$ cat src/rtl/barrel_pkg.sv
// barrel_pkg: shared operation encoding for the barrel shifter datapath
//   op_e selects the direction and the kind of move:
//     OP_ROR rotate right, OP_ROL rotate left,
//     OP_SRL logical shift right (zero fill), OP_SLL logical shift left (zero fill)
package barrel_pkg;
    typedef enum logic [1:0] {
        OP_ROR = 2'b00,
        OP_ROL = 2'b01,
        OP_SRL = 2'b10,
        OP_SLL = 2'b11
    } op_e;
endpackage

$ cat src/rtl/barrel_shift_level.sv
// barrel_shift_level: one mux level that moves a word by a fixed distance D
//   data    : W-bit word entering this level
//   enable  : when 1 move by D positions in the op direction, else pass through
//   op      : rotate/shift kind and direction
//   shifted : W-bit word leaving this level
module barrel_shift_level
    import barrel_pkg::*;
#(
    parameter int W = 16,
    parameter int D = 1
) (
    input  logic [W-1:0] data,
    input  logic         enable,
    input  op_e          op,
    output logic [W-1:0] shifted
);
    logic [W-1:0] ror, rol, srl, sll, moved;
    // Rotates recirculate the bits that fall off one end into the other end.
    assign ror = {data[D-1:0], data[W-1:D]};
    assign rol = {data[W-D-1:0], data[W-1:W-D]};
    assign srl = data >> D;
    assign sll = data << D;
    always_comb begin
        moved   = op == OP_ROR ? ror :
                  op == OP_ROL ? rol :
                  op == OP_SRL ? srl : sll;
        shifted = enable ? moved : data;
    end
endmodule

$ cat src/rtl/parameterized_barrel_shifter.sv
// parameterized_barrel_shifter: registered 2**N-bit barrel rotator / logical shifter
//   clk          : rising-edge clock
//   rst_n        : synchronous active-low reset, clears out and out_valid
//   in_valid     : capture in/shift_amount/op on this edge
//   in           : data word to move
//   shift_amount : unsigned move distance 0..NUM_BITS-1
//   op           : 00 ror, 01 rol, 10 srl, 11 sll
//   out          : registered result, held while in_valid is low
//   out_valid    : out was captured on the previous edge
module parameterized_barrel_shifter
    import barrel_pkg::*;
#(
    parameter int N = 4,
    localparam int NUM_BITS = 2 ** N
) (
    input  logic                clk,
    input  logic                rst_n,
    input  logic                in_valid,
    input  logic [NUM_BITS-1:0] in,
    input  logic [N-1:0]        shift_amount,
    input  logic [1:0]          op,
    output logic [NUM_BITS-1:0] out,
    output logic                out_valid
);
    logic [NUM_BITS-1:0] stage [0:N];
    assign stage[0] = in;
    // Level k contributes a move of 2**k when shift_amount[k] is set; the
    // moves compose because rotates and zero-fill shifts are additive.
    for (genvar k = 0; k < N; k++) begin : g_level
        barrel_shift_level #(
            .W (NUM_BITS),
            .D (2 ** k)
        ) u_level (
            .data    (stage[k]),
            .enable  (shift_amount[k]),
            .op      (op_e'(op)),
            .shifted (stage[k+1])
        );
    end
    always_ff @(posedge clk) begin
        if (!rst_n) begin
            out       <= '0;
            out_valid <= 1'b0;
        end else begin
            out_valid <= in_valid;
            if (in_valid) out <= stage[N];
        end
    end
endmodule

$ cat config.mk
export PLATFORM = asap7
export DESIGN_NAME = parameterized_barrel_shifter
export DESIGN_NICKNAME = d
export VERILOG_FILES = /design/src/rtl/barrel_pkg.sv /design/src/rtl/barrel_shift_level.sv /design/src/rtl/parameterized_barrel_shifter.sv
export SDC_FILE = /design/constraint.sdc
export NUM_CORES = 1
export LEC_CHECK = 0
export BUFFER_PORTS_ARGS = -buffer_cell BUFx2_ASAP7_75t_R
export CORE_MARGIN = 1.2
export CORE_UTILIZATION = 53
export CORNER = BC
export CTS_BUF_LIST = BUFx4_ASAP7_75t_R BUFx8_ASAP7_75t_R
export DETAILED_ROUTE_END_ITERATION = 16
export PLACE_DENSITY = 0.8
export RECOVER_POWER = 50
export SYNTH_ARGS = -nofsm -noshare
export SYNTH_HDL_FRONTEND = slang
export SYNTH_SLANG_ARGS = --single-unit
$ cat constraint.sdc
# times in ps, capacitances in fF
create_clock -name clk -period 260 [get_ports clk]
set_input_delay 78 -clock clk [delete_from_list [all_inputs] [get_ports clk]]
set_output_delay 78 -clock clk [all_outputs]
set_load 2 [all_outputs]
# == Yosys cells after proc, flatten, opt, wreduce, memory -nomap -nowiden ==
# Index checks and enable logic that the tools add are counted.
# word_totals
input_bits,25
out_inout_bits,17
word_cells,21
register_bits,17
# classes
eq_ne,2
n_reduce_logical,1
muxes,16
# op_table
op,count
16-bit 2-to-1 mux,16
2-bit by 1-bit equality test with 1-bit output (second input constant),1
2-bit equality test (second input constant),1
2-bit logical NOT,1

# == Logic depth before layout (Yosys ltp) ==
# Gate-level depths: netlist of the first run.
# depth
word_depth,17
depth_mapped,9
depth_no_buf,7

# == Modules after synthesis ==
# Synthesis of the first run repeated with hierarchy kept, for this count alone.
# unflattened
cells_unflattened,323
area_unflattened_um2,33.826
# by_module_without_submodules
mod,area_each_um2,n_inst,cells_each,seq_area_each_um2
parameterized_barrel_shifter,11.110,1,88,4.957
barrel_shift_level at g_level[1].u_level,6.371,1,67,0.000
barrel_shift_level at g_level[0].u_level,6.255,1,69,0.000
barrel_shift_level at g_level[2].u_level,6.138,1,61,0.000
barrel_shift_level at g_level[3].u_level,3.951,1,38,0.000

# == Worst setup path after synthesis of the first run ==
# OpenSTA, ideal clock, no wires.
# synth_path
path_type,input to register
start,input port shift_amount[0]
end,register out[1]
required_time_ps,249.9
setup_time_ps,10.1
path_slack_ps,-3.5
n_path_buf,2
cell_stages,8
arrival_ps,253.5
cell_sequence,BUFx6f -> BUFx2 -> OA211x2 -> AO21x1 -> AO21x2 -> AO222x2 -> AO221x1 -> OA211x2
# synth_via
elab_chain_cells,13
# synth_rtl
element,line,source
"start, declared",parameterized_barrel_shifter.sv:20,"input logic [N-1:0] shift_amount,"
16-bit 2-to-1 mux *,barrel_shift_level.sv:27,shifted = enable ? moved : data;
16-bit 2-to-1 mux,barrel_shift_level.sv:26,op == OP_SRL ? srl : sll;
16-bit 2-to-1 mux,barrel_shift_level.sv:25,op == OP_ROL ? rol :
16-bit 2-to-1 mux,barrel_shift_level.sv:24,moved = op == OP_ROR ? ror :
16-bit 2-to-1 mux *,barrel_shift_level.sv:27,
16-bit 2-to-1 mux,barrel_shift_level.sv:26,
16-bit 2-to-1 mux,barrel_shift_level.sv:25,
16-bit 2-to-1 mux,barrel_shift_level.sv:24,
16-bit 2-to-1 mux *,barrel_shift_level.sv:27,
16-bit 2-to-1 mux,barrel_shift_level.sv:26,
16-bit 2-to-1 mux,barrel_shift_level.sv:25,
16-bit 2-to-1 mux,barrel_shift_level.sv:24,
16-bit 2-to-1 mux *,barrel_shift_level.sv:27,
"end signal, assigned",parameterized_barrel_shifter.sv:46,if (in_valid) out <= stage[N];
"end, declared",parameterized_barrel_shifter.sv:22,"output logic [NUM_BITS-1:0] out,"
# Mark *: on every way between the ends. The rest lies on a longest branch, timed or not.
# A chain may end at the register's enable or synchronous reset.

# == Final worst setup path of the first run ==
# layout_path
start,input port op[0]
end,register out[6]
# layout_via
elab_chain_cells,17
word_cells_on_any_way,19
cone_classes,eq/ne (2); mux (16); reduce/logical (1)
# layout_rtl
element,line,source
"start, declared",parameterized_barrel_shifter.sv:21,"input logic [1:0] op,"
2-bit equality test,barrel_shift_level.sv:26,
16-bit 2-to-1 mux,barrel_shift_level.sv:26,
16-bit 2-to-1 mux,barrel_shift_level.sv:25,
16-bit 2-to-1 mux,barrel_shift_level.sv:24,
16-bit 2-to-1 mux,barrel_shift_level.sv:27,
16-bit 2-to-1 mux,barrel_shift_level.sv:26,
16-bit 2-to-1 mux,barrel_shift_level.sv:25,
16-bit 2-to-1 mux,barrel_shift_level.sv:24,
16-bit 2-to-1 mux,barrel_shift_level.sv:27,
16-bit 2-to-1 mux,barrel_shift_level.sv:26,
16-bit 2-to-1 mux,barrel_shift_level.sv:25,
16-bit 2-to-1 mux,barrel_shift_level.sv:24,
16-bit 2-to-1 mux,barrel_shift_level.sv:27,
16-bit 2-to-1 mux,barrel_shift_level.sv:26,
16-bit 2-to-1 mux,barrel_shift_level.sv:25,
16-bit 2-to-1 mux,barrel_shift_level.sv:24,
16-bit 2-to-1 mux *,barrel_shift_level.sv:27,
# Marks and branches as above.

==> results of run 1 <==
==> placed cells by master, fill, tap and decap left out, types with 7 or more instances in the layout <==
cell / count
AO21x1: 42
INVx1: 22
AND2x2: 40
BUFx3: 42
OA211x2: 31
BUFx6f: 7
AND3x1: 13
AO221x1: 31
OR2x2: 16
BUFx2: 41
OA21x2: 42
DFFHQNx1: 17
==> area by class of cell <==
type,instances,area [um2]
clock buffers,4,0.408
fillers,352,18.3
inverters,25,1.17
multi-input cells,242,25.5
flip-flops and latches,17,4.96
well taps,56,1.63
repair buffers,90,7.68
==> where the power goes <==
group | internal, mW | total, mW | leakage (nW) | switching (mW)
sequential | 0.109 | 0.112 | 2.73 | 0.00299
combinational | 0.124 | 0.223 | 22.3 | 0.0987
clock | 0.0367 | 0.0668 | 0.304 | 0.0301
==> logic make-up after synthesis <==
logic type	count (synthesis)	share of synthesized area
buffers and inverters	51	0.0968
DFF	17	0.147
AOI/OAI and AO/OA	160	0.542
and+or+nand+nor	82	0.214
==> layer usage <==
layer | GRT usage | share of wire
M3 | 0.193 | 0.52
M7 | 0 | 0
M5 | 0.0176 | 0.028
M6 | 0 | 0
M4 | 0.0177 | 0.10
M2 | 0.188 | 0.35
==> worst paths after layout <==
| kind | start | end | depth (start not counted) |
|---|---|---|---|
| max | op[0] | out[6] | 10 |
| min | out[9] | out[9] | 2 |
| max reg2reg | out[10] | out[10] | 4 |
| min reg2reg | out[9] | out[9] | 2 |
==> worst max-delay path: cells and delay by family <==
family | cells | cell delay (ps)
buf+inv | 4 | 70
compound gates | 6 | 128
==> flip-flops by register name, indices dropped and copies added, names as in the netlist <==
register	count
out	16
out_valid	1
==> through the flow <==
| stage | worst slack, ps | utilization |
|---|---|---|
| 6_report | 16.7 | 0.694 |
| 5_1_grt | 13.9 | 0.694 |
| 4_1_cts | 19.2 | 0.694 |
| 3_5_place_dp | -23.5 | 0.687 |
| 3_3_place_gp | -20.1 | 0.687 |
| 2_1_floorplan | 1.75 | - |
==> results.md, run 1 <==
- Status: completed
- Via/cell ratio: 7.68
- CTS Hold Bufs: 0
- Via count: 3335
- # port buffers: 41
- Avg Inst Size Synth: 0.109 um2
- Crit. End Element: flop
- M3 wire len: 421 um
- Number of antenna diodes: 0
- Wire length per cell: 1.87 um
- DRT Wirelength: 810 um
- Die area: 108 um2
- Max capacitance violation total: 0
- Share of post-route cells with drive strength above 1: 0.614
- Slowest cell delay on critical path: 28 ps
- RePlAce Congestion: 0.550
- Nets: 404
- Synth Instances: 310
- Power Density: 9700 mW/mm2
- Final Cycle Share: 0.936
- Clock sink count: 17
- Die extent in x: 10.4 um
- M4 wire length: 82 um
- Post-DP HPWL: 663 um
- DRC: 0
- Grt ovf: 0
- Setup Buffers After CTS: 0
- Worst-path maximum fanout: 15
- Worst hold slack: 51.8 ps
- GRT Util Overall: 0.0873
- Flops & latches, synth: 17
- Vias in the first global route: 2930
- Ys Warns: 1
- Max transition margin: 0.843
- Core area: 59.6 um2
- Routed Antenna Nets: 0
- Clock tree buffer depth: 2
- Max Freq: 4110 MHz
- Async set or reset register ratio after synthesis: 0
- Largest cells by area after synthesis: DFFHQNx1, AO221x1, OA21x2
- Root Driver: BUFx4
- Post-Route Setup TNS: 0 ps
- Crit start category: primary input
- Setup Viol. Count Final: 0
- Global-route wire length before repair: 1.31 mm
- Hold Fails Final Rpt: 0
- CTS resizes: 0
- DR iter-0 viols: 124
- CP max stage cell: OA211x2
- CTS H-tree lvls: 1
- Synth cell types: 26
- Critical path type: in -> reg
- Initial Util: 0.566
- Max Slew Vio Count: 0
- Overall Power: 401 uW
- Post-synth top cells: AO21x1, OA21x2, AND2x2, AO221x1, OA211x2
- Prevailing post-synth register cell: DFFHQNx1
- Fin crit period: 243 ps
- Area grow syn2layout: 22.6%
- FF-to-FF setup slack: 163 ps
- CP cell instances: BUFx2 -> INVx2 -> BUFx3 -> BUFx6f -> OA211x2 -> OA21x2 -> AO21x1 -> AO221x1 -> OA211x2 -> OA21x2
- Mapped Nets: 335
- Final Instance Area: 41.3 um2
- Router iterations before antenna repair: 5
- LEAKAGE: 25.4 nW
- VDD IR max: 2.80 mV
- DP Cell Count: 430
- M2 Wirelength: 284 um
- Placed cell area: 40.9 um2
- Die Y: 10.4 um
- Leading area contributor after synthesis: DFFHQNx1
- Synth top area share: 0.147
- TritonCTS clock tree: built
- CP required: 295 ps
- Later-pin clock latency in the skew report: 38 ps
- Cell Area, Synth: 33.7 um2
- CP arrival: 279 ps
- CTS Buf Count: 3
- Final cell count without fillers: 434
- Row count: 28
- Clk_skew: 0 ps
- Largest net degree at the start of global routing: 21
- Clock transition at the registers of the reported paths: 15 ps
- I/O pins: 42
- Sequential element share of the synthesized area: 0.147
- Worst slew pin tran: 50.1 ps
- RSZ-0062 raised after global routing: no
- Hold Crit Class: reg -> reg
Note: power is estimated with default switching activity, not from simulation.
==> run 2, diff against run 1 <==
--- a/config.mk
+++ b/config.mk
@@ -7,4 +7,5 @@
 export LEC_CHECK = 0
 export BUFFER_PORTS_ARGS = -buffer_cell BUFx2_ASAP7_75t_R
+export CORE_ASPECT_RATIO = 1.5
 export CORE_MARGIN = 1.2
 export CORE_UTILIZATION = 53
==> constraint.sdc (replaced) <==
# times in ps, capacitances in fF
create_clock -name clk -period 260 [get_ports clk]
set_input_delay 78 -clock clk [delete_from_list [all_inputs] [get_ports clk]]
set_output_delay 78 -clock clk [all_outputs]
set_load 1 [all_outputs]
==> run 2 against run 1 <==
Net effect: critical endpoint is now out[5]; via count shrank 2.7%; hold slack got worse by 0.16 ps; flip-flop and latch count unchanged; largest cell class unchanged; non-clock buffer count fell by 3; design area grew 0.49%; critical path type unchanged; cell count up 2.5%.
==> results.md, run 2 (synthesis results as in run 1) <==
- Core area: 60.7 um2 (+1.9%)
- Setup Viol. Count Final: 0 (unchanged)
- Final Cycle Share: 0.941 (+0.00568)
- FF-to-FF setup slack: 163 ps (about the same)
- Router iterations before antenna repair: 4 (-1)
- Fin crit period: 245 ps (+1.48 ps)
- Power Density: 9570 mW/mm2 (-1.4%)
- CTS Hold Bufs: 0 (unchanged)
- Fillers: 362 (+2.8%)
- Max capacitance violation total: 0 (unchanged)
- Initial Util: 0.555 (-0.0105)
- Worst slew pin tran: 50.9 ps (+0.767 ps)
- Clock tree buffer depth: 2 (unchanged)
- Root Driver: BUFx4
- Clock transition at the registers of the reported paths: 14 ps (about the same)
- # port buffers: 41 (unchanged)
- Status: completed
- CTS H-tree lvls: 1 (unchanged)
- DRC: 0 (unchanged)
- Hold Crit Class: reg -> reg
- Worst hold slack: 51.7 ps (-0.160 ps)
- CP arrival: 279 ps (about the same)
- DRT Wirelength: 809 um (-0.12%)
- Die area: 108 um2 (+0.75%)
- Most frequent cells in the layout: AO21x1, OA21x2, BUFx2
- Global-route wire length before repair: 1.30 mm (-0.31%)
- Max Freq: 4090 MHz (-0.60%)
- CTS resizes: 0 (unchanged)
- Post-Route Setup TNS: 0 ps (unchanged)
- Die extent in x: 8.91 um (-14%)
- Max FFs per register: 16 (unchanged)
- Post-DP HPWL: 678 um (+2.3%)
- Clk_skew: 0 ps (unchanged)
- Hold Fails Final Rpt: 0 (unchanged)
- Top flop regs: out x16, out_valid x1
- CTS Buf Count: 3 (unchanged)
- GRT Util Overall: 0.0882 (+0.000925)
- Setup Buffers After CTS: 0 (unchanged)
- Routed Antenna Nets: 0 (unchanged)
- Worst-path maximum fanout: 16 (+1)
- Crit. End Element: flop
- LEAKAGE: 25.3 nW (-0.40%)
- RePlAce Congestion: 0.524 (-4.7%)
- Vias in the first global route: 2945 (+0.51%)
- Row count: 35 (+25%)
- Nets: 401 (-0.74%)
- Max Slew Vio Count: 0 (unchanged)
- CP required: 295 ps (about the same)
- Share of post-route cells with drive strength above 1: 0.611 (-0.00309)
- Area grow syn2layout: 23.2%
- Clock sink count: 17 (unchanged)
- Grt ovf: 0 (unchanged)
- Critical path type: in -> reg
- I/O pins: 42 (unchanged)
- Largest net degree at the start of global routing: 24 (+14%)
- Crit start category: primary input
- Die Y: 12.2 um (+17%)
- Via count: 3244 (-2.7%)
- Number of antenna diodes: 0 (unchanged)
- TritonCTS clock tree: built
- RSZ-0062 raised after global routing: no
- Via/cell ratio: 7.29 (-5.1%)
- DR iter-0 viols: 113 (-8.9%)
- VDD IR max: 2.49 mV (-11%)
- Wire length per cell: 1.82 um (-2.6%)
- Max transition margin: 0.841 (-0.00240)
- Biggest register: out
- Later-pin clock latency in the skew report: 37 ps (about the same)
run 2: changes by cell type in the layout (fill, tap and decap cells not counted), sizes merged:
cell | before | now
BUF | 94 | 91
run 2: layout make-up:
cell class,count,area [um2],area share
Timing Repair Buffer,87,7.48,0.180
Clock buffer,4,0.408,0.00982
Multi-Input combinational cell,242,25.5,0.614
Tap cell,70,2.04,0.0491
Inverter,25,1.17,0.0281
Sequential cell,17,4.96,0.119
run 2: path summary, 6_finish.rpt:
check | startpoint | to | cells past startpoint
max | op[0] | out[5] | 10
min | out[15] | out[15] | 2
max reg2reg | out[7] | out[7] | 4
min reg2reg | out[15] | out[15] | 2
run 2: per-layer routing:
layer	track usage	wire [um]	share of wire	vias up
M1	-	-	-	1300
M5	0.0164	20	0.025	0
M7	0	0	0	-
M2	0.159	251	0.31	1717
M6	0	0	0	0
M3	0.223	467	0.58	203
M4	0.0191	69	0.085	24
run 2: critical path, cell delays in order:
cell and delay, ps:
BUFx2 26, INVx2 14, BUFx6f 19, OA211x2 23, OA21x2 17, AO21x1 18, BUFx3 14, AO221x1 22
OA211x2 28, OA21x2 17
run 2: where the power goes:
group / switching, mW / internal (mW) / leakage (nW)
Combinational: 0.0956 / 0.124 / 22.2
Clock: 0.0297 / 0.0367 / 0.304
Sequential: 0.00313 / 0.109 / 2.73
run 2: per-stage QoR:
step                      setup WS (ps)  std cells  utilization  instance area, um2  total power [mW]
after floorplan                    1.75        310            -                33.9             0.273
after global placement            -22.9        441        0.678                41.1             0.330
after detailed placement          -27.1        441        0.678                41.1             0.333
after CTS                          17.0        445        0.684                41.6             0.397
after global routing               12.1        445        0.684                41.6             0.409
final                              15.3        445        0.684                41.6             0.398
==> run 3, diff against run 2 <==
Settings changed: CORE_MARGIN 1.2 to 1, GPL_ROUTABILITY_DRIVEN set to 0, SYNTH_HIERARCHICAL set to 1, SYNTH_MINIMUM_KEEP_SIZE set to 0.
==> run 3 against run 2 <==
Net effect: the run now ends with setup timing unresolved; area after synthesis is 0.30% higher; clock skew stayed put; hold slack worse by 2.2 ps; register-to-register slack better by 24 ps; count of clock-buffer cells in the layout stayed put; highest routed layer unchanged.
==> results.md, run 3 <==
- Status: finished, violations left
- Failing checks: setup timing
- DP Cell Count: 433 (-1.8%)
- Max Slew Vio Count: 0 (unchanged)
- Post-Route Setup TNS: -4.95 ps (-4.95 ps)
- Max FFs per register: 16 (unchanged)
- Critical path type: in -> reg
- Mapped Nets: 348 (+3.9%)
- CP most frequent cell: AO21x1
- DRT Wirelength: 616 um (-24%)
- Synth top area share: 0.222 (+0.0754)
- CP max stage cell: AO21x2
- Slowest cell delay on critical path: 19 ps (-9 ps)
- Prevailing post-synth register cell: DFFHQNx1
- M4 wire length: 42 um (-39%)
- Max Freq: 3820 MHz (-6.4%)
- CTS Hold Bufs: 0 (unchanged)
- Final cell count without fillers: 442 (-0.67%)
- RSZ-0062 raised after global routing: yes
- Initial Util: 0.552 (-0.00296)
- Share of post-route cells with drive strength above 1: 0.624 (+0.0130)
- CTS Buf Count: 3 (unchanged)
- FF-to-FF setup slack: 187 ps (+24 ps)
- Flops & latches, synth: 17 (unchanged)
- Most used standard cell by instance count after synthesis: AND2x2
- Synth Instances: 323 (+4.2%)
- # port buffers: 41 (unchanged)
- Synth cell types: 22 (-15%)
- DR iter-0 viols: 40 (-65%)
- Hold Crit Class: reg -> reg
- Hold Fails Final Rpt: 0 (unchanged)
- Clk_skew: 0 ps (unchanged)
- CP cell instances: BUFx12f -> BUFx12f -> AND2x4 -> AO21x1 -> AO21x2 -> AND2x2 -> AO21x1 -> AO21x2 -> AO21x1 -> AO21x1 -> AND2x4 -> AO22x2 -> AND2x4 -> OA21x2
- Area grow syn2layout: 20.8%
- Worst slack, placed: -69.9 ps (-42.8 ps)
- Crit start category: primary input
- Largest net degree at the start of global routing: 39 (+63%)
- Clock transition at the registers of the reported paths: 14 ps (about the same)
- Wire length per cell: 1.39 um (-23%)
- TritonCTS clock tree: built
- DRC: 0 (unchanged)
- Ys Warns: 36 (+35)
- M3 wire len: 380 um (-19%)
- CP required: 294 ps (about the same)
- Commonest non-fill, non-tap cell in the layout: AND2x2
- Worst hold slack: 49.5 ps (-2.20 ps)
- Routed Antenna Nets: 0 (unchanged)
- Critical path launch point: op[0]
- Cell Area, Synth: 33.8 um2 (+0.30%)
- Later-pin clock latency in the skew report: 37 ps (about the same)
- Via count: 2703 (-17%)
- Post-DP HPWL: 511 um (-25%)
- Root Driver: BUFx4
- Avg Inst Size Synth: 0.105 um2 (-3.7%)
- Max capacitance violation total: 0 (unchanged)
- Core area: 61.2 um2 (+0.84%)
- VDD IR max: 2.05 mV (-18%)
- Worst reg2reg path depth: 2 (-2)
- Max transition margin: 0.844 (+0.00286)
- Clock sink count: 17 (unchanged)
- Most frequent cells in the layout: AND2x2, AO21x1, BUFx2
- Biggest register: out
- Sequential element share of the synthesized area: 0.147 (-0.000444)
- Die extent in x: 8.52 um (-4.4%)
- Leading area contributor after synthesis: AND2x2
- Top Layer Used: M5
- Row count: 35 (unchanged)
- GRT Util Overall: 0.0792 (-0.00900)
- Via/cell ratio: 6.12 (-16%)
- Power Density: 9720 mW/mm2 (+1.5%)
- Number of antenna diodes: 0 (unchanged)
- Die Y: 11.8 um (-3.2%)
- Global-route wire length before repair: 1.07 mm (-18%)
- CTS H-tree lvls: 1 (unchanged)
- Vias in the first global route: 2655 (-9.8%)
- I/O pins: 42 (unchanged)
- Nets: 398 (-0.75%)
- Final worst slack: -1.51 ps (-16.8 ps)
- Router iterations before antenna repair: 2 (-2)
- M2 Wirelength: 177 um (-29%)
- Fin crit period: 262 ps (+16.8 ps)
- Setup Viol. Count Final: 6 (+6)
- LEAKAGE: 28.2 nW (+12%)
- Reg2reg end: out[4]
- Largest cells by area after synthesis: AND2x2, AO21x1, DFFHQNx1
- Crit. End Element: flop
- Worst-path maximum fanout: 5 (-11)
- Clock tree buffer depth: 2 (unchanged)
- Grt ovf: 0 (unchanged)
- CP arrival: 296 ps (+17 ps)
- Async set or reset register ratio after synthesis: 0 (unchanged)
- Worst slew pin tran: 49.9 ps (-0.913 ps)
- Die area: 100 um2 (-7.4%)
- R2R Path Start: out[4]
- Critical Path Sink: out[14]
- Top flop regs: out x16, out_valid x1
- Final Cycle Share: 1.01 (+0.0645)
- Post-synth top cells: AND2x2, AO21x1, AO21x2, OA21x2, INVx1
==> run 3: worst min path at each step <==
stage	from	end	depth (start not counted)
finish	out[12]	out[12]	2
global route	out[5]	out[5]	2
CTS	out[2]	out[2]	2
detailed placement	out[2]	out[2]	2
global placement	out[9]	out[9]	2
floorplan	out[11]	out[11]	2
==> run 3: cell families (layout without fill, tap and decap cells) <==
| family | after synthesis | in the layout | share of synthesized area |
|---|---|---|---|
| compound gates | 128 | 128 | 0.387 |
| buf+inv | 49 | 98 | 0.121 |
| flops | 17 | 17 | 0.147 |
| simple gates | 129 | 129 | 0.346 |
==> run 3: repair_timing <==
| action | in CTS | in global routing |
|---|---|---|
| gates cloned | 2 | 1 |
| pin swaps | 3 | 7 |
| resized for setup | 24 | 9 |
| endpoints found under the setup margin | 16 | 13 |
| setup buffers | 1 | 1 |
==> run 3: stage by stage <==
stage          cell area, um2   util  power [mW]
5_1_grt                  40.9  0.667       0.411
6_report                 40.9  0.667       0.397
4_1_cts                  40.7  0.665       0.395
3_3_place_gp             39.1  0.638       0.323
3_5_place_dp             39.1  0.638       0.324
2_1_floorplan            35.2      -       0.294
==> run 3: report_power, final <==
group / switching (mW) / leakage, nW / internal (mW)
sequential: 0.00448 / 2.77 / 0.108
clock: 0.0288 / 0.304 / 0.0367
combinational: 0.0887 / 25.1 / 0.131
==> run 3: metal layers <==
layer / track usage / up-vias
M1: - / 1189
M2: 0.129 / 1401
M3: 0.203 / 93
M4: 0.0228 / 20
M5: 0.0195 / 0
M6: 0 / 0
M7: 0 / -
==> run 3: cell type report <==
| type | count | area [um2] |
|---|---|---|
| multi-input cells | 257 | 25.3 |
| repair buffers | 65 | 6.27 |
| well taps | 70 | 2.04 |
| fillers | 344 | 20.4 |
| flip-flops and latches | 17 | 4.96 |
| clock buffers | 4 | 0.408 |
| inverters | 28 | 1.85 |
| repair inverters | 1 | 0.0875 |
==> run 3: worst max-delay path: cells and delay by family <==
kind	cells	cell delay, ps
buffers and inverters	2	24
AO/OA/AOI/OAI	8	136
AND/OR/NAND/NOR	4	56
